--- config.mk ---
export PLATFORM = ihp-sg13g2
export DESIGN_NAME = sqroot_hs_stage
export DESIGN_NICKNAME = d
export VERILOG_FILES = /design/src/rtl/sqroot_hs_stage_pkg.sv /design/src/rtl/sqroot_hs_stage_comb.sv /design/src/rtl/sqroot_hs_stage.sv
export SDC_FILE = /design/constraint.sdc
export NUM_CORES = 1
export LEC_CHECK = 0
export ABC_CLOCK_PERIOD_IN_PS = 3000
export BUFFER_PORTS_ARGS = -buffer_cell sg13g2_buf_2
export CAP_MARGIN = 40
export CORE_MARGIN = 24
export CORE_UTILIZATION = 62
export DETAILED_ROUTE_END_ITERATION = 16
export PLACE_DENSITY = 0.87
export REMOVE_ABC_BUFFERS = 1
export SLEW_MARGIN = 20
export SYNTH_ARGS = -nofsm -noshare
export SYNTH_HDL_FRONTEND = slang
export SYNTH_SLANG_ARGS = --single-unit
--- constraint.sdc ---
create_clock -name clk -period 3 [get_ports clk]
set_input_delay 0.45 -clock clk [delete_from_list [all_inputs] [get_ports clk]]
set_output_delay 0.45 -clock clk [all_outputs]
set_load 0.05 [all_outputs]
--- src/rtl/sqroot_hs_stage_pkg.sv ---
`default_nettype none
// ============================================================================
// Module   : sqroot_hs_stage_pkg
// Purpose  : Shared types and constants for the handshaked square-root stage.
// Revision : 1.0 - initial release
// ============================================================================
package sqroot_hs_stage_pkg;

  // Radicand width and the root width it implies (max root is 16).
  localparam int NBITS  = 8;
  localparam int ROOT_W = NBITS / 2 + 1;

  // Settle counter width; holds SETTLE_CYCLES-1 for SETTLE_CYCLES up to 15.
  localparam int CNT_W  = 4;

  typedef enum logic [1:0] {
    IDLE   = 2'd0,
    SETTLE = 2'd1,
    DONE   = 2'd2
  } sqroot_hs_state_t;

endpackage : sqroot_hs_stage_pkg
`default_nettype wire

--- src/rtl/sqroot_hs_stage_comb.sv ---
`default_nettype none
// ============================================================================
// Module   : sqroot_comb_NBITS8
// Purpose  : Purely combinational 8-bit integer square root with optional
//            round-to-nearest.
// Revision : 1.0 - initial release
// ============================================================================
module sqroot_comb_NBITS8
  import sqroot_hs_stage_pkg::*;
(
  input  logic [NBITS-1:0]  arg,
  input  logic              roundup,
  output logic [ROOT_W-1:0] sqroot
);

  logic [ROOT_W-1:0]   root;
  logic [ROOT_W-1:0]   trial;
  logic [2*ROOT_W-1:0] trial_sq;
  logic [2*ROOT_W-1:0] half_point;
  logic [2*ROOT_W-1:0] arg_ext;

  // Bit-serial floor root (one trial bit per step, MSB first), then round up
  // when the radicand lies beyond r*r + r, i.e. past the midpoint to (r+1)^2.
  always_comb begin
    root       = '0;
    trial      = '0;
    trial_sq   = '0;
    arg_ext    = {{(2*ROOT_W-NBITS){1'b0}}, arg};
    for (int i = ROOT_W - 2; i >= 0; i--) begin
      trial    = root | (ROOT_W'(1) << i);
      trial_sq = {{ROOT_W{1'b0}}, trial} * {{ROOT_W{1'b0}}, trial};
      if (trial_sq <= arg_ext) begin
        root = trial;
      end
    end
    half_point = ({{ROOT_W{1'b0}}, root} * {{ROOT_W{1'b0}}, root})
               + {{ROOT_W{1'b0}}, root};
    if (roundup && (arg_ext > half_point)) begin
      root = root + ROOT_W'(1);
    end
    sqroot = root;
  end

endmodule : sqroot_comb_NBITS8
`default_nettype wire

--- src/rtl/sqroot_hs_stage.sv ---
`default_nettype none
// ============================================================================
// Module   : sqroot_hs_stage
// Purpose  : Valid/ready wrapper around the combinational square-root core.
//            Operands are latched on accept, the core is given SETTLE_CYCLES
//            cycles to settle, and the root is held until the consumer
//            takes it.
// Revision : 1.0 - initial release
// ============================================================================
module sqroot_hs_stage
  import sqroot_hs_stage_pkg::*;
#(
  parameter int SETTLE_CYCLES = 2
) (
  input  logic              clk,
  input  logic              rst_n,
  input  logic              in_valid,
  output logic              in_ready,
  input  logic [NBITS-1:0]  in_arg,
  input  logic              in_roundup,
  output logic              out_valid,
  input  logic              out_ready,
  output logic [ROOT_W-1:0] out_sqroot,
  output logic              busy,
  output logic [7:0]        result_cnt
);

  localparam logic [CNT_W-1:0] c_cnt_load = CNT_W'(SETTLE_CYCLES - 1);

  sqroot_hs_state_t  state_q, state_d;
  logic [CNT_W-1:0]  cnt_q, cnt_d;
  logic [NBITS-1:0]  arg_q, arg_d;
  logic              rnd_q, rnd_d;
  logic [ROOT_W-1:0] root_q, root_d;
  logic              out_valid_q, out_valid_d;
  logic              busy_q, busy_d;
  logic [7:0]        result_cnt_q, result_cnt_d;

  logic              accept;
  logic              handshake;
  logic [ROOT_W-1:0] core_root;

  // The core only ever sees the latched operand, so input wiggles while
  // settling cannot disturb the pending result.
  sqroot_comb_NBITS8 u_core (
    .arg     (arg_q),
    .roundup (rnd_q),
    .sqroot  (core_root)
  );

  assign in_ready   = (state_q == IDLE) | ((state_q == DONE) & out_ready);
  assign accept     = in_valid & in_ready;
  assign handshake  = out_valid_q & out_ready;

  assign out_valid  = out_valid_q;
  assign out_sqroot = root_q;
  assign busy       = busy_q;
  assign result_cnt = result_cnt_q;

  // Next-state logic: accept, settle countdown, capture and hand-off.
  always_comb begin
    state_d      = state_q;
    cnt_d        = cnt_q;
    arg_d        = arg_q;
    rnd_d        = rnd_q;
    root_d       = root_q;
    result_cnt_d = result_cnt_q;

    case (state_q)
      IDLE: begin
        if (accept) begin
          arg_d   = in_arg;
          rnd_d   = in_roundup;
          cnt_d   = c_cnt_load;
          state_d = SETTLE;
        end
      end
      SETTLE: begin
        if (cnt_q == '0) begin
          root_d  = core_root;
          state_d = DONE;
        end else begin
          cnt_d   = cnt_q - CNT_W'(1);
        end
      end
      DONE: begin
        if (out_ready) begin
          if (in_valid) begin
            // Consume and reload at the same edge: no idle bubble.
            arg_d   = in_arg;
            rnd_d   = in_roundup;
            cnt_d   = c_cnt_load;
            state_d = SETTLE;
          end else begin
            state_d = IDLE;
          end
        end
      end
      default: begin
        state_d = IDLE;
        cnt_d   = '0;
      end
    endcase

    if (handshake) begin
      result_cnt_d = result_cnt_q + 8'd1;
    end

    // Status outputs are registered alongside the state they describe.
    busy_d      = (state_d == SETTLE);
    out_valid_d = (state_d == DONE);
  end

  // State and datapath registers with synchronous active-low reset.
  always_ff @(posedge clk) begin
    if (!rst_n) begin
      state_q      <= IDLE;
      cnt_q        <= '0;
      arg_q        <= '0;
      rnd_q        <= 1'b0;
      root_q       <= '0;
      out_valid_q  <= 1'b0;
      busy_q       <= 1'b0;
      result_cnt_q <= '0;
    end else begin
      state_q      <= state_d;
      cnt_q        <= cnt_d;
      arg_q        <= arg_d;
      rnd_q        <= rnd_d;
      root_q       <= root_d;
      out_valid_q  <= out_valid_d;
      busy_q       <= busy_d;
      result_cnt_q <= result_cnt_d;
    end
  end

endmodule : sqroot_hs_stage
`default_nettype wire
-- After elaboration in Yosys (flattened, before gate mapping)
Cells that the tools add are included.
- reduce and logical (&&, ||, !) cells: 7
- multiplexer cells: 23
- add/subtract/negate cells: 4
- multipliers: 4
- eq/ne operators: 8
- div/mod/pow operators: 0
- shifts and indexed selects: 0
- magnitude comparators: 5
- bitwise gates (word level): 4
- operators by type and width (operator ; number):
    $mul A4 B4 Y8 ; 4
    $le A10 B8 Y1 ; 3
    $mux W8 ; 3
    $mux W4 ; 5
    $pmux W8 S2 ; 1
    $pmux W4 S3 ; 1
    $add A10 B4 Y10 ; 1
    $gt A8 B10 Y1 ; 1
    $add A8 B1 Y8 const B ; 1
    $le A7 B8 Y1 const A ; 1
    $mux W2 ; 4
    $ne A2 B2 Y1 const B ; 4
    $reduce_and A4 Y1 ; 2
    $pmux W2 S3 ; 1
    $add A4 B1 Y5 const B ; 1
    $mux W1 ; 5
    $mux W5 ; 1
    $eq A2 B1 Y1 const B ; 2
    $eq A2 B2 Y1 const B ; 2
    $logic_not A4 Y1 ; 1
    $sub A4 B1 Y4 const B ; 1
    $and A1 B1 Y1 ; 3
    $mux W3 ; 1
    $logic_not A2 Y1 ; 1
    5 further kinds ; 5
- bits in read-only memories: 0
- latch bits: 0
- bits in writable memories: 0
- input port bits: 13
- memories kept: 0
- output and inout port bits: 16
- register bits after elaboration: 30
- logic and storage cells: 63

-- Depth between registers and ports, before layout
Gate-level depths: netlist of run 1.
- depth in word-level cells: 16
- mapped depth: 12
- gate-level depth less buffers: 9

-- Modules after synthesis
Synthesis of run 1 repeated with hierarchy kept, for this count alone.
- cell total of the unflattened synthesis: 246
- area, all modules: 3610.2 sq um
- by module, submodules not included (module ; area each (sq um) ; cells each ; sequential area each (sq um) ; times used):
    sqroot_hs_stage ; 2384.0 ; 128 ; 1371.7 ; 1
    sqroot_comb_NBITS8 ; 1226.2 ; 118 ; 0.0 ; 1

-- Least setup slack after synthesis of run 1
No wires, ideal clock.
- kind: reg2reg
- start point: register arg_q[7]
- end point: register root_q[2], in the netlist out_sqroot[2]
- period minus slack after synthesis: 1670 ps
- data arrival time: 1547 ps
- cell stages (with the launch flop): 12
- required time: 2877 ps
- buffers on the path: 2
- library setup time: 123 ps
- setup slack: 1330 ps
- cell sequence: dfrbpq_1 -> buf_4 -> nand2b_1 -> xnor2_1 -> a221oi_1 -> mux2_1 -> buf_4 -> mux2_1 -> a21o_1 -> nor4_1 -> mux2_1 -> a21oi_2
- longest elaborated chain between the ends: 16
- elaborated cells between the ends (all ways): 17
- classes of those cells: 2 x add/sub; 4 x mul; 5 x order compare; 5 x mux; 1 x reduce/logical
- RTL lines (element ; line ; source):
    start: declaration ; sqroot_hs_stage.sv:32 ; logic [NBITS-1:0] arg_q, arg_d;
    start signal: assignment ; sqroot_hs_stage.sv:128 ; arg_q <= arg_d;
    $le A7 B8 Y1 ; sqroot_hs_stage_comb.sv:32 ; if (trial_sq <= arg_ext) begin
    $mux W4 ; sqroot_hs_stage_comb.sv:32 ;
    $mul A4 B4 Y8 ; sqroot_hs_stage_comb.sv:31 ; trial_sq = {{ROOT_W{1'b0}}, trial} * {{ROOT_W{1'b0}}, trial};
    $le A10 B8 Y1 ; sqroot_hs_stage_comb.sv:32 ;
    $mux W3 ; sqroot_hs_stage_comb.sv:32 ;
    $mul A4 B4 Y8 ; sqroot_hs_stage_comb.sv:31 ;
    $le A10 B8 Y1 ; sqroot_hs_stage_comb.sv:32 ;
    $mux W2 ; sqroot_hs_stage_comb.sv:32 ;
    $mul A4 B4 Y8 ; sqroot_hs_stage_comb.sv:31 ;
    $le A10 B8 Y1 ; sqroot_hs_stage_comb.sv:32 ;
    $mux W1 ; sqroot_hs_stage_comb.sv:32 ;
    $mul A4 B4 Y8 ; sqroot_hs_stage_comb.sv:36 ; half_point = ({{ROOT_W{1'b0}}, root} * {{ROOT_W{1'b0}}, root})
    $add A10 B4 Y10 ; sqroot_hs_stage_comb.sv:37 ; + {{ROOT_W{1'b0}}, root};
    $gt A8 B10 Y1 ; sqroot_hs_stage_comb.sv:38 ; if (roundup && (arg_ext > half_point)) begin
    $logic_and A1 B1 Y1 ; sqroot_hs_stage_comb.sv:38 ;
    $mux W5 * ; sqroot_hs_stage_comb.sv:38 ;
    end signal: assignment ; sqroot_hs_stage.sv:130 ; root_q <= root_d;
    end: declaration ; sqroot_hs_stage.sv:34 ; logic [ROOT_W-1:0] root_q, root_d;
Mark *: on every way between the ends. The rest lies on a longest branch, timed or not.
A chain may end at the register's enable or synchronous reset.

-- Worst setup path in the final report of run 1
- start point: register arg_q[6]
- end point: register root_q[1], in the netlist out_sqroot[1]
Same word-level chain as after synthesis.

==> impl_metrics.toml, run 1 <==
[outcome]
status = "completed"

[power_and_ir_drop]
p_leak_nw = 92.5
ir_drop_uv = 1780
cellPowerDensity_nw_per_um2 = 221

[setup_path]
r2r_slack_ns = 0.84
critical_path_class = "reg2reg"
startpoint_type = "register"
r2r_start = "arg_q[6]"
timing.rr.end = "out_sqroot[1]"
endpoint_kind = "register"
worstPathArrival_ns = 2.23
required_ns = 3.07
rr_worst_depth = 11
cp_max_fo = 8

[floorplan]
die_w_um = 122
core-area_um2 = 5030
ios = 29
rows = 18
die-area_um2 = 14900
start_util_pct = 67.5
die_height_um = 122
tap_cells = 0

[synthesis]
yosysUniqueCellTypes = 32
yosysWarnings = 1
yosys.area.top_type_share_pct = 40.4
yosysTopAreaCell = "dfrbpq_1"
synthCells = 238
post_synth.cell_area_avg_um2 = 14.3
synth_comb_area_leader = "simple AND/OR/NAND/NOR gates"
seq_area_frac_synth_pct = 40.4
ys_seq_elements = 28
yosys-top-cells-area = "dfrbpq_1 40%, o21ai_1 5.9%, nor2_1 5.8%"
yosys-mux-area-fraction_pct = 2.14
synth_common_cells = "28 x dfrbpq_1, 27 x nor2_1, 22 x o21ai_1"
synth_area_um2 = 3390
yosys.area_share.simple_pct = 29.1
yosysMostFrequentCell = "dfrbpq_1"
ys.flop_type = "dfrbpq_1"
synth_xor_area_share_pct = 5.99
synth-compound-area-share_pct = 15.1

[sta]
drv_fanout = 0
fin_worst_skew_ns = 0.00706
hold_viol = 0
max_freq_ghz = 0.463
max_slew_margin_pct = 81.6
finalCritPeriodShare_pct = 72.0
rsz0062_at_grt = "no"
worst_slew_pin_slew_ns = 0.460
setup_viol = 0
fin_crit_ns = 2.16
setup_ws_ns = 0.839
tns_ns = 0
drv_slew = 0

[cts]
clkLatencyLatePin_ns = 0.20
cts-buffers-inserted = 5
post_cts.repair.setup_buffers = 0
cts_sinks = 28
cts_hold_buffers = 0
cts_max_level = 2
clkTransAtPathRegs_ns = 0.05
cts.path.max_buffers = 2
cts_resized = 0
clock-root-buffer = "buf_4"
cts_tree = "done"

[finish]
nNetsFinal = 314
postLayoutCoreUtil_pct = 76.8
num_antenna_cells = 0
area_growth_pct = 13.8
drive_above_1_share_pct = 11.7

[global_route]
grt_pass1_vias = 1724
grt_max_degree = 9
grt_overflow_total = 0
antenna_found_initial = 0
grt_usage_pct = 5.60
grt_pass1_wl_um = 9550

[hold_path]
hold_end = "cnt_q[3]"
min_path_cells = 1
min_from = "cnt_q[3]"
hold_path.class = "reg2reg"

[route]
routedWlPerCell_um = 19.5
routed_wirelength_um = 5840
drc = 0
drtIter0Drc = 142
ant_nets = 0
via_count = 1674
vias_per_cell = 5.60
drtPass1Iterations = 4

[place]
hpwl_um = 4670
pre_cts_ws_ns = 0.891
gp_congestion = 0.514
portBuffers = 28

[job]
cap_violations = 0
metrics by stage:
stage,total power [W],area [µm²],instances,hold slack [ns]
finish,0.000852,3860,299,0.283
global route,0.000886,3860,299,0.302
CTS,0.000854,3860,299,0.287
detailed placement,0.000718,3790,294,0.271
global placement,0.000715,3790,294,0.272
floorplan,0.000672,3400,248,0.259
final cells by class:
type / count / area, µm²
multi-input combinational: 182 / 1770
sequential: 28 / 1370
fill: 227 / 1170
timing repair buffer: 46 / 385
tie: 28 / 203
clock buffer: 5 / 72.6
inverter: 10 / 54.4
critical path, stage by stage, from the launching register on:
cell and delay [ns]:
dfrbpq_1 0.19, buf_1 0.15, buf_1 0.17, nand2_1 0.13, and2_1 0.12, a221oi_1 0.38, nand2b_1 0.13, mux2_1 0.13
a221oi_1 0.25, or4_1 0.19, xor2_1 0.11, a21oi_1 0.08
sequential cells by signal, summed over array words and instances, names as in the netlist:
name	cells
result_cnt	8
state_q	2
arg_q	8
out_sqroot	5
rnd_q	1
cnt_q	4
metal layers:
layer   global-route usage, %  up-vias  routed length [µm]
Metal1                      -      917                   -
Metal2                   13.4      706                2880
Metal4                  0.323        0                 286
Metal3                   9.24       51                2670
Metal5                      0        -                   0
where the power goes:
part / total [W] / switching, W / internal, W
sequential: 0.000537 / 0.0000109 / 0.000526
clock: 0.000138 / 0.0000767 / 0.0000618
combinational: 0.000177 / 0.000104 / 0.0000728
cell usage in the layout (no fill, tap or decap), drive strengths merged, types with 3 or more instances in the layout:
master,n
a21o,4
a21oi,21
a221oi,3
and2,7
buf,51
dfrbpq,28
inv,10
mux2,4
nand2,21
nand2b,17
nand3,7
nand3b,5
nor2,28
nor2b,7
nor3,6
nor4,4
o21ai,22
tiehi,28
xnor2,6
xor2,8
worst max-delay path by stage:
stage                     slack [ns]  cells past startpoint            end  startpoint
final                           0.84                     11  out_sqroot[1]    arg_q[6]
after global routing            0.67                     12  out_sqroot[1]    arg_q[6]
after CTS                       0.86                     11  out_sqroot[1]    arg_q[6]
after detailed placement        0.89                     11  out_sqroot[1]    arg_q[6]
after global placement           1.0                     11  out_sqroot[1]    arg_q[6]
after floorplan                 1.19                      9  out_sqroot[2]    arg_q[5]
logic make-up (layout without fill, tap and decap cells):
kind of cell | after synthesis | after routing
multiplexers | 4 | 4
flip-flops | 28 | 28
other | 1 | 28
AO/OA/AOI/OAI | 52 | 52
buffers and inverters | 27 | 61
AND/OR/NAND/NOR | 112 | 112
XOR/XNOR | 14 | 14
Power figures use the tool's default switching activity.
==> run 2, diff against run 1 <==
--- a/config.mk
+++ b/config.mk
@@ -5,13 +5,14 @@
 export SDC_FILE = /design/constraint.sdc
 export NUM_CORES = 1
 export LEC_CHECK = 0
-export ABC_CLOCK_PERIOD_IN_PS = 3000
+export ABC_CLOCK_PERIOD_IN_PS = 2070
 export BUFFER_PORTS_ARGS = -buffer_cell sg13g2_buf_2
 export CAP_MARGIN = 40
+export CORE_ASPECT_RATIO = 0.7
 export CORE_MARGIN = 24
-export CORE_UTILIZATION = 62
+export CORE_UTILIZATION = 58
 export DETAILED_ROUTE_END_ITERATION = 16
-export PLACE_DENSITY = 0.87
+export PLACE_DENSITY = 0.82
 export REMOVE_ABC_BUFFERS = 1
 export SLEW_MARGIN = 20
 export SYNTH_ARGS = -nofsm -noshare
==> constraint.sdc (replaced) <==
create_clock -name clk -period 2.07 [get_ports clk]
set_input_delay 0.3105 -clock clk [delete_from_list [all_inputs] [get_ports clk]]
set_output_delay 0.3105 -clock clk [all_outputs]
set_load 0.05 [all_outputs]
==> run 2 against run 1 <==
Non-clock buffer count grew 5. Design area up 1.0%. Count of clock-buffer cells in the layout unchanged. Clock power rose by 47%. Die area grew 4.9%. Flip-flop and latch count is the same. Final cell count grew 1.7%.
==> impl_metrics.toml, run 2 (synthesis gave the netlist of run 1 again) <==
[outcome]
status = "completed"

[global_route]
grt_overflow_total = 0
grt_usage_pct = 5.64
grt_max_degree = 9
antenna_found_initial = 0
grt_pass1_wl_um = 10300
grt_pass1_vias = 1797

[hold_path]
hold_path.class = "in2reg"
min_path_cells = 3

[setup_path]
cp_max_fo = 8
startpoint_type = "register"
required_ns = 2.14
timing.rr.end = "out_sqroot[1]"
cpMaxStageDelayCell = "a221oi_1"
cp-endpoint = "out_sqroot[1]"
crit_start = "arg_q[5]"
r2r_slack_ns = 0.16
rr_worst_depth = 10
worstPathArrival_ns = 1.98
critical_path_class = "reg2reg"
crit_chain = "buf_1 > nor2b_1 > nor3_1 > nor4_1 > a21oi_1 > mux2_1 > a221oi_1 > or4_1 > xor2_1 > a21oi_1"
slowest_delay_ns = 0.26
critical_path.most_common_cell = "a21oi_1"
r2r_start = "arg_q[5]"
endpoint_kind = "register"

[sta]
drv_fanout = 0
max_freq_ghz = 0.525
max_slew_margin_pct = 89.2
worst_slew_pin_slew_ns = 0.272
setup_viol = 0
fin_worst_skew_ns = 0.00460
hold_viol = 0
drv_slew = 0
tns_ns = 0
fin_crit_ns = 1.91
finalCritPeriodShare_pct = 92.1
rsz0062_at_grt = "no"

[cts]
clock-root-buffer = "buf_4"
cts_tree = "done"
cts-buffers-inserted = 5
cts_max_level = 2
clkTransAtPathRegs_ns = 0.05
clkLatencyLatePin_ns = 0.19
cts_hold_buffers = 0
cts_sinks = 28
cts.path.max_buffers = 2

[route]
wl_metal2_um = 3240
drc = 0
drtIter0Drc = 76
wl_metal3_um = 2880
routed_wirelength_um = 6190
via_count = 1668
ant_nets = 0
vias_per_cell = 5.49
routedWlPerCell_um = 20.4
metal4_length_um = 78
drtPass1Iterations = 4

[power_and_ir_drop]
p_leak_nw = 119
ir_drop_uv = 5660
cellPowerDensity_nw_per_um2 = 320

[floorplan]
die_height_um = 112
start_util_pct = 61.5
tap_cells = 0
rows = 16
ios = 29
die-area_um2 = 15600
core-area_um2 = 5520
die_w_um = 139

[place]
dpl_cell_area_um2 = 3820
hpwl_um = 5090
portBuffers = 28
gp_congestion = 0.517

[finish]
drive_above_1_share_pct = 12.2
final_cell_mix = "30 x buf_2, 28 x dfrbpq_1, 28 x tiehi, 27 x nor2_1, 22 x o21ai_1"
fillers = 279
final_common_cell = "buf_2"
fin_area_um2 = 3900
area_growth_pct = 15.0
nNetsFinal = 319
num_antenna_cells = 0

[job]
cap_violations = 0
## run 2: cell types whose count changed in the layout (fill, tap and decap cells not counted), sizes merged
| cell | delta |
|---|---|
| buf | +5 |
## run 2: layout make-up
| class | count | area (µm²) | area share [%] |
|---|---|---|---|
| clock buffer | 5 | 72.6 | 1.86 |
| multi-input combinational | 182 | 1770 | 45.5 |
| sequential | 28 | 1370 | 35.2 |
| inverter | 10 | 54.4 | 1.40 |
| timing repair buffer | 51 | 425 | 10.9 |
| tie | 28 | 203 | 5.21 |
## run 2: worst min path at each step
stage	start	to	slack (ns)
3_5_place_dp	cnt_q[3]	cnt_q[3]	0.28
4_1_cts	in_arg[1]	arg_q[1]	0.28
6_report	in_arg[3]	arg_q[3]	0.28
3_3_place_gp	cnt_q[3]	cnt_q[3]	0.27
5_1_grt	in_arg[1]	arg_q[1]	0.27
2_1_floorplan	cnt_q[3]	cnt_q[3]	0.26
## run 2: through the flow
step	total power [W]	utilization, %	hold WS, ns	cells	setup slack [ns]
after floorplan	0.000974	-	0.259	248	0.264
after global placement	0.00104	69.2	0.272	298	0.254
after detailed placement	0.00105	69.2	0.275	298	0.219
after CTS	0.00124	70.6	0.279	303	0.202
after global routing	0.00130	70.7	0.268	304	0.00897
final	0.00125	70.7	0.283	304	0.164
## run 2: layer usage
metal	vias to the layer above	global-route usage [%]	part of all wire, %
Metal3	26	9.68	46
Metal2	713	13.3	52
Metal1	929	-	-
Metal4	0	0	1.3
Metal5	-	0	0
## run 2: what timing repair did
action,in CTS,in global routing
resized for setup,0,1
setup endpoints to repair,0,1
setup buffers,0,1
## run 2: power breakdown
part	total, W	switching, W	internal [W]
registers	0.000781	0.0000186	0.000762
logic	0.000264	0.000153	0.000110
clock network	0.000203	0.000113	0.0000896
## run 2: worst max-delay path: cells and delay by family, from the launching register on
kind            cells  cell delay, ns
compound gates      3            0.45
xor+xnor            1            0.11
simple gates        4            0.64
flops               1            0.25
mux                 1            0.15
buf+inv             1            0.20
==> run 3, diff against run 2 <==
--- a/config.mk
+++ b/config.mk
@@ -11,6 +11,7 @@
 export CORE_ASPECT_RATIO = 0.7
 export CORE_MARGIN = 24
 export CORE_UTILIZATION = 58
+export CTS_BUF_LIST = sg13g2_buf_8 sg13g2_buf_16
 export DETAILED_ROUTE_END_ITERATION = 16
 export PLACE_DENSITY = 0.82
 export REMOVE_ABC_BUFFERS = 1
==> run 3 against run 2 <==
Worst hold slack barely moved. Die area did not move. Core utilization rose by 0.79 points. Non-clock buffer count did not move. Fmax fell by 0.38%. Clock power rose by 50%. Global-route usage barely moved. Count of clock-buffer cells in the layout did not move.
==> impl_metrics.toml, run 3 (synthesis gave the netlist of run 1 again) <==
[outcome]
status = "completed"

[cts]
cts_sinks = 28
cts.path.max_buffers = 2
cts_hold_buffers = 0
clkTransAtPathRegs_ns = 0.03
clock-root-buffer = "buf_8"
cts_max_level = 2
cts-buffers-inserted = 5
clkLatencyLatePin_ns = 0.14
cts_tree = "done"

[global_route]
grt_overflow_total = 0
grt_pass1_wl_um = 10300
antenna_found_initial = 0
grt_max_degree = 9
grt_pass1_vias = 1807
grt_usage_pct = 5.65

[sta]
setup_viol = 0
hold_viol = 0
fin_worst_skew_ns = 0.00249
max_slew_margin_pct = 88.9
worst_slew_pin_slew_ns = 0.279
drv_fanout = 0
tns_ns = 0
drv_slew = 0
fin_crit_ns = 1.91
finalCritPeriodShare_pct = 92.4
max_freq_ghz = 0.523

[finish]
drive_above_1_share_pct = 11.8
fin_cells = 304
area_growth_pct = 16.3
final_cell_mix = "29 x buf_2, 28 x dfrbpq_1, 28 x tiehi, 27 x nor2_1"
final_common_cell = "buf_2"
nNetsFinal = 319
num_antenna_cells = 0

[setup_path]
worstPathArrival_ns = 1.93
crit_family = "simple AND/OR/NAND/NOR gates"
cp_max_fo = 8
startpoint_type = "register"
path_buf_inv = 2
crit_chain = "buf_1 > buf_1 > nor3_1 > nor4_1 > a21oi_1 > mux2_1 > a221oi_1 > or4_1 > xor2_1 > a21oi_1"
required_ns = 2.09
critical_path_class = "reg2reg"
cpMaxStageDelayCell = "dfrbpq_1"
endpoint_kind = "register"
slowest_delay_ns = 0.26

[place]
portBuffers = 28
hpwl_um = 5090
gp_congestion = 0.517
numPlacedInstances = 298

[route]
via_count = 1673
vias_per_cell = 5.50
routedWlPerCell_um = 20.4
drtPass1Iterations = 4
ant_nets = 0
drc = 0
drtIter0Drc = 61
routed_wirelength_um = 6210

[floorplan]
die-area_um2 = 15600
rows = 16
ios = 29
core-area_um2 = 5520
start_util_pct = 61.5
die_w_um = 139
die_height_um = 112
tap_cells = 0

[job]
cap_violations = 0

[power_and_ir_drop]
p_leak_nw = 118
cellPowerDensity_nw_per_um2 = 343
fin_total_pwr_w = 0.00135
ir_drop_uv = 6390

[hold_path]
hold_path.class = "reg2reg"
run 3: cell count changes in the layout (fill, tap and decap cells not counted):
cell	before	now
buf_4	5	0
buf_8	0	5
buf_1	21	22
buf_2	30	29
run 3: per-stage QoR:
stage	cell area (µm²)	util (%)	hold slack, ns	setup WS [ns]
final	3940	71.5	0.284	0.156
after global routing	3940	71.5	0.292	-0.0214
after CTS	3940	71.4	0.284	0.204
after detailed placement	3820	69.2	0.275	0.219
after global placement	3820	69.2	0.272	0.254
after floorplan	3400	-	0.259	0.264
run 3: worst register-to-register path, stage by stage, from the launching register on:
cell	delay, ns
dfrbpq_1	0.26
buf_1	0.19
buf_1	0.17
nor3_1	0.07
nor4_1	0.21
a21oi_1	0.11
mux2_1	0.15
a221oi_1	0.26
or4_1	0.19
xor2_1	0.11
a21oi_1	0.08
run 3: timing repair:
item                                    4_1_cts  5_1_grt
setup buffers                                 0        1
endpoints found under the setup margin        0        1
gates resized for setup                       0        0
run 3: final cells by class:
class,count,area [µm²]
Multi-Input combinational cell,182,1770
Timing Repair Buffer,51,423
Tie cell,28,203
Sequential cell,28,1370
Fill cell,272,1570
Inverter,10,54.4
Clock buffer,5,118
run 3: metal layers:
layer / vias to the layer above / track usage (%) / wire length, µm
Metal1: 926 / - / -
Metal2: 718 / 13.5 / 3180
Metal5: - / 0 / 0
Metal3: 29 / 9.59 / 2900
Metal4: 0 / 0 / 133
run 3: worst paths after layout:
kind | from | to | slack [ns] | cells after the start
setup / recovery | arg_q[6] | out_sqroot[1] | 0.16 | 10
hold / removal | cnt_q[3] | cnt_q[3] | 0.28 | 1
setup reg to reg | arg_q[6] | out_sqroot[1] | 0.16 | 10
hold reg to reg | cnt_q[3] | cnt_q[3] | 0.28 | 1
run 3: power breakdown:
| part | internal (W) | switching [W] |
|---|---|---|
| combinational | 0.000110 | 0.000153 |
| sequential | 0.000766 | 0.0000189 |
| clock | 0.000179 | 0.000126 |
| total | 0.00105 | 0.000298 |
